<file path="config.mk">
export PLATFORM = ihp-sg13g2
export DESIGN_NAME = traffic_light_ctrl
export DESIGN_NICKNAME = d
export VERILOG_FILES = /design/src/rtl/traffic_light_ctrl.sv
export SDC_FILE = /design/constraint.sdc
export NUM_CORES = 1
export LEC_CHECK = 0
export BUFFER_PORTS_ARGS = -buffer_cell sg13g2_buf_4
export CAP_MARGIN = 20
export CORE_AREA = 20 20 83 86
export DETAILED_ROUTE_END_ITERATION = 10
export DIE_AREA = 0 0 103 106
export HOLD_SLACK_MARGIN = 0.08
export PLACE_DENSITY_LB_ADDON = 0.12
export SETUP_SLACK_MARGIN = 0.05
export SLEW_MARGIN = 20
export SYNTH_ARGS = -nofsm -noshare
export SYNTH_HDL_FRONTEND = slang
export SYNTH_SLANG_ARGS = --single-unit
</file>
<file path="constraint.sdc">
create_clock -name clk -period 2.5 [get_ports clk]
set_input_delay 0.25 -clock clk [delete_from_list [all_inputs] [get_ports clk]]
set_output_delay 0.25 -clock clk [all_outputs]
set_load 0.05 [all_outputs]
</file>
<file path="src/rtl/traffic_light_ctrl.sv">
// Moore traffic-light sequencer (RED -> GREEN -> YELLOW -> RED, with an optional
// WALK phase after RED) advanced by single-cycle ticks from an upstream timer.
module traffic_light_ctrl #(
  parameter int CNT_W           = 4,
  parameter int RED_TICKS       = 6,
  parameter int GREEN_TICKS     = 8,
  parameter int MIN_GREEN_TICKS = 3,
  parameter int YELLOW_TICKS    = 2,
  parameter int WALK_TICKS      = 4
) (
  input  logic       clk,
  input  logic       reset,
  input  logic       tick,
  input  logic       ped_req,
  output logic       red,
  output logic       yellow,
  output logic       green,
  output logic       walk,
  output logic       ped_ack,
  output logic [1:0] dbg_state_o,
  output logic       dbg_ped_pending_o
);

  typedef enum logic [1:0] {
    S_RED    = 2'd0,
    S_GREEN  = 2'd1,
    S_YELLOW = 2'd2,
    S_WALK   = 2'd3
  } state_e;

  localparam logic [CNT_W-1:0] RED_LAST       = CNT_W'(RED_TICKS - 1);
  localparam logic [CNT_W-1:0] GREEN_LAST     = CNT_W'(GREEN_TICKS - 1);
  localparam logic [CNT_W-1:0] MIN_GREEN_LAST = CNT_W'(MIN_GREEN_TICKS - 1);
  localparam logic [CNT_W-1:0] YELLOW_LAST    = CNT_W'(YELLOW_TICKS - 1);
  localparam logic [CNT_W-1:0] WALK_LAST      = CNT_W'(WALK_TICKS - 1);

  state_e           state_q, state_d, next_st;
  logic [CNT_W-1:0] cnt_q, cnt_d;
  logic             pend_q, pend_d;
  logic             ack_q;
  logic             red_q, yellow_q, green_q, walk_q;
  logic             req_any, terminal, enter_walk;

  always_comb begin
    req_any  = pend_q | ped_req;
    terminal = 1'b0;
    next_st  = state_q;
    case (state_q)
      S_RED: begin
        terminal = (cnt_q == RED_LAST);
        next_st  = req_any ? S_WALK : S_GREEN;
      end
      S_GREEN: begin
        // A pending request may cut green short once the minimum has elapsed.
        terminal = (cnt_q == GREEN_LAST) || (req_any && (cnt_q >= MIN_GREEN_LAST));
        next_st  = S_YELLOW;
      end
      S_YELLOW: begin
        terminal = (cnt_q == YELLOW_LAST);
        next_st  = S_RED;
      end
      S_WALK: begin
        terminal = (cnt_q == WALK_LAST);
        next_st  = S_GREEN;
      end
      default: begin
        terminal = 1'b1;
        next_st  = S_RED;
      end
    endcase

    state_d = state_q;
    cnt_d   = cnt_q;
    if (tick) begin
      if (terminal) begin
        state_d = next_st;
        cnt_d   = '0;
      end else begin
        cnt_d = cnt_q + 1'b1;
      end
    end

    enter_walk = tick && terminal && (state_q == S_RED) && req_any;

    // Entering WALK serves the request, so its clear beats a same-cycle set.
    pend_d = pend_q;
    if (enter_walk) begin
      pend_d = 1'b0;
    end else if (ped_req && (state_q != S_WALK)) begin
      pend_d = 1'b1;
    end
  end

  always_ff @(posedge clk or negedge reset) begin
    if (!reset) begin
      state_q  <= S_RED;
      cnt_q    <= '0;
      pend_q   <= 1'b0;
      ack_q    <= 1'b0;
      red_q    <= 1'b1;
      yellow_q <= 1'b0;
      green_q  <= 1'b0;
      walk_q   <= 1'b0;
    end else begin
      state_q  <= state_d;
      cnt_q    <= cnt_d;
      pend_q   <= pend_d;
      ack_q    <= enter_walk;
      red_q    <= (state_d == S_RED) || (state_d == S_WALK);
      yellow_q <= (state_d == S_YELLOW);
      green_q  <= (state_d == S_GREEN);
      walk_q   <= (state_d == S_WALK);
    end
  end

  assign red               = red_q;
  assign yellow            = yellow_q;
  assign green             = green_q;
  assign walk              = walk_q;
  assign ped_ack           = ack_q;
  assign dbg_state_o       = state_q;
  assign dbg_ped_pending_o = pend_q;

endmodule

</file>
==> impl_metrics.ini, run 1 <==
[sta]
hold_viol = 0
drv_slew = 0
period_needed_ns = 1.20
fmax_ghz = 0.836
setup_viol = 0
clock_skew_ns = 0.00385
finalCritPeriodShare_pct = 47.9
rsz0062_at_grt = false
hold_slack_ns = 0.237
worstMarginPinSlew_ns = 0.306
setup_tns_ns = 0
drv_fanout = 0
slew_headroom_pct = 87.8
fin_ws_ns = 1.30

[placed_design]
post-place-ws_ns = 1.30
place_hpwl_mm = 1.66
place_area_mm2 = 0.00135
place_inst = 90
io_buffer_count = 11
globalplace.congestion = 0.468

[logic_synthesis]
yosysUniqueCellTypes = 23
netlist_area_mm2 = 0.00120
syn_avg_cell_area_um2 = 15.8
yosysSeqAreaShare_pct = 48.9
synthSimpleGateAreaFrac_pct = 28.2
synth-compound-area-share_pct = 14.9
synth_comb_area_leader = simple AND/OR/NAND/NOR gates
synth_mux_area_share_pct = 0
synth.net_count = 80
ys_warn_count = 1
synthXorXnorAreaFrac_pct = 1.21
syn_inst = 76
synth_seq_cells = 12

[global_routing]
antenna_found_initial = 0
grt_pass1_wl_mm = 3.38
top_usage_layer = Metal2
grt_use_metal2_pct = 7.49
grt_max_degree = 9
grtUsagemetal3_pct = 4.25
grt_use_metal4_pct = 0.138
grt.total_usage_pct = 2.84
overflow = 0
grt_pass1_vias = 568

[route]
metal2_length_mm = 1.10
drtPass1Iterations = 4
ant_nets = 0
drtIter0Drc = 67
wl_per_cell_um = 22.1
wirelength_mm = 2.05
route.metal4.wl_um = 86
route.detailed.drc = 0
vias = 553
viasPerCell = 5.95
wl_metal3_um = 863

[clock_tree]
cts_sinks = 12
cts_tree = built
htreeDepth = 1
cts_made_buffers = 3
postCtsHoldBufs = 0
post-cts-setup-buffers = 0
clk_pin_slew_worst_paths_ns = 0.07
cts.repair.resized = 0
cts-root-buf = buf_2
cts_buffer_depth = 2
worstSkewPairLatency_ns = 0.17

[status]
status = finished, final reports clean

[hold_path]
hp-class = in2reg
worstHoldStart = tick

[power]
leakage_nw = 155
combPwrFrac_pct = 35.4
clkPwrFrac_pct = 9.4
internal-power_mw = 0.445
p_seq_share_pct = 55.2
p_sw_mw = 0.208
p_per_area_mw_per_mm2 = 474
peakVddDrop_uv = 2940
swShare_pct = 31.9
design_power_total_mw = 0.653

[die]
tapCellCount = 0
initial_core_util_pct = 31.8
core_mm2 = 0.00377
die_w_um = 103
rows = 16
die_y_um = 106
ios = 12
die-area_mm2 = 0.0109

[critical_path]
cp.arrival_ns = 1.25
startpoint_type = register
crit_required_ns = 2.55
worst_r2r_startpoint = cnt_q[1]
cp_max_fo = 7
critical_path_class = reg2reg
worstSetupStartpoint = cnt_q[1]
end_kind = register

[final_layout]
fillCellCount = 252
utilization_pct = 36.5
multiInputGateArea_um2 = 533
final_common_cell = dfrbpq_1
instances_no_fill = 93
design_area_mm2 = 0.00138
n_antenna_cell = 0
seqCellArea_um2 = 588
final_cell_mix = dfrbpq_1 (12), buf_4 (11), o21ai_1 (10)
nets = 99
drive_gt1_share_pct = 17.2
area_growth_pct = 14.7

[flow_run]
drv_cap = 0
## layer usage
layer	vias up	share of wire, %
Metal1	308	-
Metal2	227	53
Metal3	16	42
Metal4	2	4.2
Metal5	-	0.29
## sequential cells by signal, summed over array words and instances (netlist names)
| name | cells |
|---|---|
| dbg_state_o | 2 |
| ped_ack | 1 |
| dbg_ped_pending_o | 1 |
| yellow | 1 |
| walk | 1 |
| green | 1 |
| cnt_q | 4 |
| red | 1 |
## critical path, stage by stage, from the launching register on
cell	delay [ns]
dfrbpq_1	0.21
buf_1	0.15
nand3b_1	0.11
a221oi_1	0.31
nand2_2	0.14
nand4_1	0.08
nand3_1	0.08
## worst paths after layout
| path | end | slack [ns] | cells past startpoint |
|---|---|---|---|
| hold reg to reg | dbg_ped_pending_o | 0.33 | 2 |
| hold / removal | cnt_q[3] | 0.24 | 2 |
| setup / recovery | cnt_q[2] | 1.30 | 6 |
| setup reg to reg | cnt_q[2] | 1.30 | 6 |
| min in group asynchronous | yellow | 0.28 | 1 |
| max in group asynchronous | cnt_q[3] | 1.96 | 2 |
## power by group through the flow
stage          clock network (mW)  logic [mW]  registers [mW]
6_report                   0.0614       0.231           0.361
5_1_grt                    0.0714       0.251           0.367
4_1_cts                    0.0656       0.232           0.361
3_5_place_dp                    0       0.231           0.367
3_3_place_gp                    0       0.232           0.368
2_1_floorplan                   0       0.141           0.399
## cells in the mapped netlist (all sizes together)
master / count / area, um^2
nand4: 2 / 21.8
nand3b: 1 / 12.7
nor2b: 3 / 27.2
or2: 2 / 18.1
nand2b: 1 / 9.07
buf: 2 / 47.2
nor3: 3 / 27.2
and2: 3 / 27.2
a21oi: 3 / 27.2
nand2: 9 / 68.9
nand3: 3 / 27.2
nor2: 6 / 43.5
a221oi: 1 / 14.5
a22oi: 2 / 21.7
xnor2: 1 / 14.5
a21o: 2 / 25.4
dfrbpq: 12 / 588
o21ai: 10 / 90.7
or3: 1 / 12.7
inv: 6 / 32.7
nor4: 3 / 43.5
## area by class of cell
cell class | instances | share of cell area, %
Sequential cell | 12 | 42.7
Multi-Input combinational cell | 56 | 38.7
Timing Repair Buffer | 16 | 14.2
Inverter | 6 | 2.37
Clock buffer | 3 | 1.98
## cell families after synthesis
kind of cell	after synthesis
xor+xnor	1
simple gates	37
flops	12
buf+inv	8
compound gates	18
(Power assumes the default switching activity.)
==> run 2, diff against run 1 <==
- ABC_AREA: unset -> 1
- clock period: 2.5 -> 1.1 ns (I/O delays scaled with it)
==> impl_metrics.ini, run 2 <==
[logic_synthesis]
synth_seq_cells = 12
syn_inst = 67
yosysUniqueCellTypes = 16
synthFlopType = dfrbpq_1
netlist_area_mm2 = 0.00107
yosysSeqAreaShare_pct = 55.2
synthTopCellsByCount = dfrbpq_1 (12), inv_1 (11), nand2_2 (9)
netlist.area_leader.share_pct = 55.2
synth_top_area_cell = dfrbpq_1
synth.net_count = 71
ys_warn_count = 1
ys_top_cells_by_area = dfrbpq_1 (55%), nand2_2 (9.2%), inv_1 (5.6%), nor2_1 (5.5%), nand2_1 (4.8%)
yosysMostFrequentCell = dfrbpq_1
syn_avg_cell_area_um2 = 15.9

[hold_path]
worstHoldStart = ped_req
hp-class = in2reg
hold_end = dbg_ped_pending_o
hold_depth = 3

[clock_tree]
clk_pin_slew_worst_paths_ns = 0.08
cts_made_buffers = 3
worstSkewPairLatency_ns = 0.17
cts_sinks = 12
cts_buffer_depth = 2
postCtsHoldBufs = 0
cts-root-buf = buf_2
htreeDepth = 1
cts_tree = built

[power]
p_seq_share_pct = 51.1
clkPwrFrac_pct = 8.2
peakVddDrop_uv = 5060
swShare_pct = 35.2
combPwrFrac_pct = 40.7
p_per_area_mw_per_mm2 = 1450
p_sw_mw = 0.674
internal-power_mw = 1.24
leakage_nw = 158

[route]
wl_metal3_um = 880
drtIter0Drc = 27
route.metal4.wl_um = 23
wirelength_mm = 1.81
drtPass1Iterations = 4
wl_per_cell_um = 20.3
ant_nets = 0
vias = 482
metal2_length_um = 902
route.detailed.drc = 0
viasPerCell = 5.42

[die]
initial_core_util_pct = 28.2
tapCellCount = 0
core_mm2 = 0.00377
die_w_um = 103
die_y_um = 106
die-area_mm2 = 0.0109
rows = 16
ios = 12

[sta]
worstMarginPinSlew_ns = 0.197
period_needed_ns = 0.961
drv_slew = 0
slew_headroom_pct = 92.1
clock_skew_ns = 0.00985
drv_fanout = 0
setup_viol = 0
setup_tns_ns = 0
finalCritPeriodShare_pct = 87.3
hold_viol = 0
rsz0062_at_grt = false
fmax_ghz = 1.04

[final_layout]
drive_gt1_share_pct = 38.2
nets = 94
instances_no_fill = 89
largest_register_ffs = 4
n_antenna_cell = 0
design_area_mm2 = 0.00132
area_growth_pct = 24.2
final_cell_mix = inv_1 (11), buf_4 (11), nand2_2 (9)
regMostFlops = cnt_q

[critical_path]
cp.arrival_ns = 1.01
critPathSlowestCell = dfrbpq_2
r2r_end = red
cp_max_fo = 6
cpPeakStageDelay_ns = 0.25
critical_path_class = reg2reg
r2r_slack_ns = 0.14
end_kind = register
path_cells = xor2_1 > nand3_1 > nand2_2 > nand2_2 > nand2_2 > nand3_1 > nand2_1
crit_required_ns = 1.15
startpoint_type = register
path_common_cell = nand2_2
reg2reg_depth = 7
worst_r2r_startpoint = dbg_state_o[1]

[placed_design]
place_area_mm2 = 0.00124
globalplace.congestion = 0.487
place_hpwl_mm = 1.31
io_buffer_count = 11
place_inst = 79

[global_routing]
grt_max_degree = 9
grt.total_usage_pct = 2.42
antenna_found_initial = 0
overflow = 0
grt_pass1_vias = 488
grt_pass1_wl_mm = 2.76

[status]
status = finished, final reports clean

[flow_run]
drv_cap = 0
==> run 2: cell types whose count changed after synthesis, moves of 3 or more <==
cell / previous run / this run
nand2_2: 1 / 9
o21ai_1: 10 / 2
inv_1: 6 / 11
and2_1: 3 / 0
nor2b_1: 3 / 0
==> run 2: worst max-delay path, delay by kind of cell (launching register included) <==
kind / cells / cell delay, ns
simple gates: 6 / 0.48
flops: 1 / 0.25
xor+xnor: 1 / 0.12
==> run 2: metrics by stage <==
step	power (mW)	hold WS [ns]	setup WS (ns)	util, %
after floorplan	1.49	0.207	0.0898	-
after global placement	1.73	0.307	0.124	32.7
after detailed placement	1.73	0.306	0.141	32.7
after CTS	1.89	0.116	0.109	33.7
after global routing	2.04	0.103	0.0495	35.0
final	1.92	0.125	0.139	35.0
==> run 2: final cells by class <==
type | instances | area, um^2
timing repair buffer | 18 | 210
sequential | 12 | 601
clock buffer | 4 | 34.5
multi-input combinational | 42 | 399
fill | 257 | 2450
inverter | 13 | 78.0
==> run 2: timing repair <==
action | in CTS | in global routing
setup buffers | 0 | 6
endpoints found under the setup margin | 0 | 5
resized for setup | 0 | 5
endpoints found under the hold margin | 0 | 0
==> run 2: routing by layer <==
metal	GRT usage [%]	vias to the layer above	part of all wire, %
Metal1	-	260	-
Metal3	3.98	5	49
Metal5	0	-	0
Metal2	5.98	217	50
Metal4	0	0	1.3
==> run 2: power by group through the flow <==
stage,Combinational [mW],Sequential [mW],Clock (mW)
2_1_floorplan,0.363,1.12,0
3_3_place_gp,0.747,0.987,0
3_5_place_dp,0.735,0.990,0
4_1_cts,0.746,0.973,0.169
5_1_grt,0.861,0.995,0.182
6_report,0.781,0.979,0.157
==> run 2: worst max path at each step <==
stage	end	startpoint
6_report	red	dbg_state_o[1]
5_1_grt	red	cnt_q[3]
4_1_cts	red	cnt_q[1]
3_5_place_dp	red	cnt_q[1]
3_3_place_gp	red	dbg_state_o[0]
2_1_floorplan	red	dbg_ped_pending_o
==> run 2: cells by family after synthesis <==
kind of cell | synth area share (%)
DFF | 55.2
buffers and inverters | 7.33
AOI/OAI and AO/OA | 5.11
and+or+nand+nor | 29.6
xor gates and xnor gates | 2.73
==> run 3, diff against run 2 <==
--- a/config.mk
+++ b/config.mk
@@ -7,3 +7,2 @@
 export LEC_CHECK = 0
-export ABC_AREA = 1
 export BUFFER_PORTS_ARGS = -buffer_cell sg13g2_buf_4
==> constraint.sdc (replaced) <==
create_clock -name clk -period 1.1 [get_ports clk]
set_input_delay 0.165 -clock clk [delete_from_list [all_inputs] [get_ports clk]]
set_output_delay 0.165 -clock clk [all_outputs]
set_load 0.05 [all_outputs]
==> impl_metrics.ini, run 3 (same netlist as run 1, synthesis figures left out) <==
[route]
drtIter0Drc = 46
wirelength_mm = 2.36
route.detailed.drc = 0
viasPerCell = 5.52
wl_metal3_um = 981
ant_nets = 0
metal2_length_mm = 1.34
drtPass1Iterations = 3
wl_per_cell_um = 21.3
vias = 613
route.metal4.wl_um = 39

[clock_tree]
htreeDepth = 1
cts_tree = built
cts-root-buf = buf_2
worstSkewPairLatency_ns = 0.18
cts_made_buffers = 3
cts_sinks = 12
clk_pin_slew_worst_paths_ns = 0.07
cts_buffer_depth = 2
postCtsHoldBufs = 0

[power]
peakVddDrop_uv = 8020
p_per_area_mw_per_mm2 = 1040
leakage_nw = 147

[hold_path]
worstHoldStart = tick
hp-class = in2reg
hold_end = cnt_q[3]
hold_depth = 2

[sta]
clock_skew_ns = 0.00193
slew_headroom_pct = 89.1
drv_slew = 0
setup_viol = 0
hold_viol = 0
fmax_ghz = 0.993
drv_fanout = 0
setup_tns_ns = 0
worstMarginPinSlew_ns = 0.273
period_needed_ns = 1.01
finalCritPeriodShare_pct = 91.5
fin_ws_ns = 0.0931
rsz0062_at_grt = true

[final_layout]
n_antenna_cell = 0
area_growth_pct = 27.8
design_area_mm2 = 0.00153
nets = 116
final_common_cell = buf_1
largest_register_ffs = 4
drive_gt1_share_pct = 24.3
instances_no_fill = 111
final_cell_mix = buf_1 (21), buf_4 (11), o21ai_1 (10)
regMostFlops = cnt_q
fillCellCount = 243

[critical_path]
startpoint_type = register
reg2reg_depth = 6
critical_path_class = reg2reg
crit_required_ns = 1.17
cp.arrival_ns = 1.07
worst_r2r_startpoint = cnt_q[1]
critPathSlowestCell = nor4_1
r2r_slack_ns = 0.09
end_kind = register
path_common_cell = buf_1
cpPeakStageDelay_ns = 0.23
r2r_end = dbg_state_o[0]
cp_max_fo = 4
path_cells = buf_1 > nor2b_1 > a22oi_1 > nor4_1 > buf_1 > a21o_1
critical_path.top_delay_family = simple AND/OR/NAND/NOR gates
cp.buffers_inverters = 2

[global_routing]
grt_pass1_vias = 607
grt_max_degree = 9
grt_pass1_wl_mm = 3.66
grt.total_usage_pct = 3.11
antenna_found_initial = 0
overflow = 0

[placed_design]
globalplace.congestion = 0.462
place_area_mm2 = 0.00139
place_hpwl_mm = 1.70
io_buffer_count = 11
place_inst = 95
post-place-ws_ns = 0.0765

[die]
tapCellCount = 0
die-area_mm2 = 0.0109
core_mm2 = 0.00377
initial_core_util_pct = 31.8
ios = 12
die_y_um = 106
die_w_um = 103
rows = 16

[status]
status = finished, final reports clean

[flow_run]
drv_cap = 0
==> run 3: cell types whose count changed in the layout (fill, tap and decap cells not counted), moves of 3 or more <==
cell and change:
buf_1 +13, nor2_1 -3, o21ai_1 +8, inv_1 -5
and2_1 +3, nor2b_1 +3, nand2_2 -7
==> run 3: through the flow <==
stage                     power, mW  hold WS, ns  utilization [%]
final                          1.59        0.142             40.7
after CTS                      1.54        0.142             37.8
after global placement         1.38        0.295             36.9
after global routing           1.67        0.141             40.7
after detailed placement       1.37        0.296             36.9
after floorplan                1.23        0.239                -
==> run 3: layout make-up <==
cell class / instances / area, um^2 / share of cell area [%]
Timing Repair Buffer: 33 / 323 / 21.0
Clock buffer: 4 / 34.5 / 2.25
Sequential cell: 12 / 599 / 39.0
Inverter: 6 / 32.7 / 2.13
Multi-Input combinational cell: 56 / 546 / 35.6
==> run 3: worst max-delay path by stage <==
| stage | start | end | slack (ns) | cells after the start |
|---|---|---|---|---|
| 2_1_floorplan | dbg_state_o[0] | walk | 0.05 | 6 |
| 6_report | cnt_q[1] | dbg_state_o[0] | 0.09 | 6 |
| 3_5_place_dp | cnt_q[2] | walk | 0.08 | 5 |
| 5_1_grt | cnt_q[3] | cnt_q[1] | 0.01 | 6 |
| 3_3_place_gp | cnt_q[1] | cnt_q[2] | 0.06 | 6 |
| 4_1_cts | cnt_q[1] | cnt_q[2] | 0.05 | 6 |
==> run 3: layer usage <==
| metal | vias to the layer above | global-route usage, % | part of all wire [%] |
|---|---|---|---|
| Metal3 | 6 | 4.77 | 42 |
| Metal1 | 345 | - | - |
| Metal2 | 262 | 8.18 | 57 |
| Metal4 | 0 | 0 | 1.7 |
| Metal5 | - | 0 | 0 |
==> run 3: power breakdown <==
group | switching (mW) | internal [mW] | total [mW]
logic | 0.352 | 0.255 | 0.607
clock network | 0.0968 | 0.0649 | 0.162
registers | 0.0654 | 0.761 | 0.826
total | 0.514 | 1.08 | 1.59
==> run 3: repair_timing <==
| item | CTS | global route |
|---|---|---|
| pin swaps | 0 | 7 |
| endpoints found under the hold margin | 0 | 0 |
| endpoints found under the setup margin | 3 | 10 |
| setup buffers | 0 | 12 |
| resized for setup | 1 | 6 |
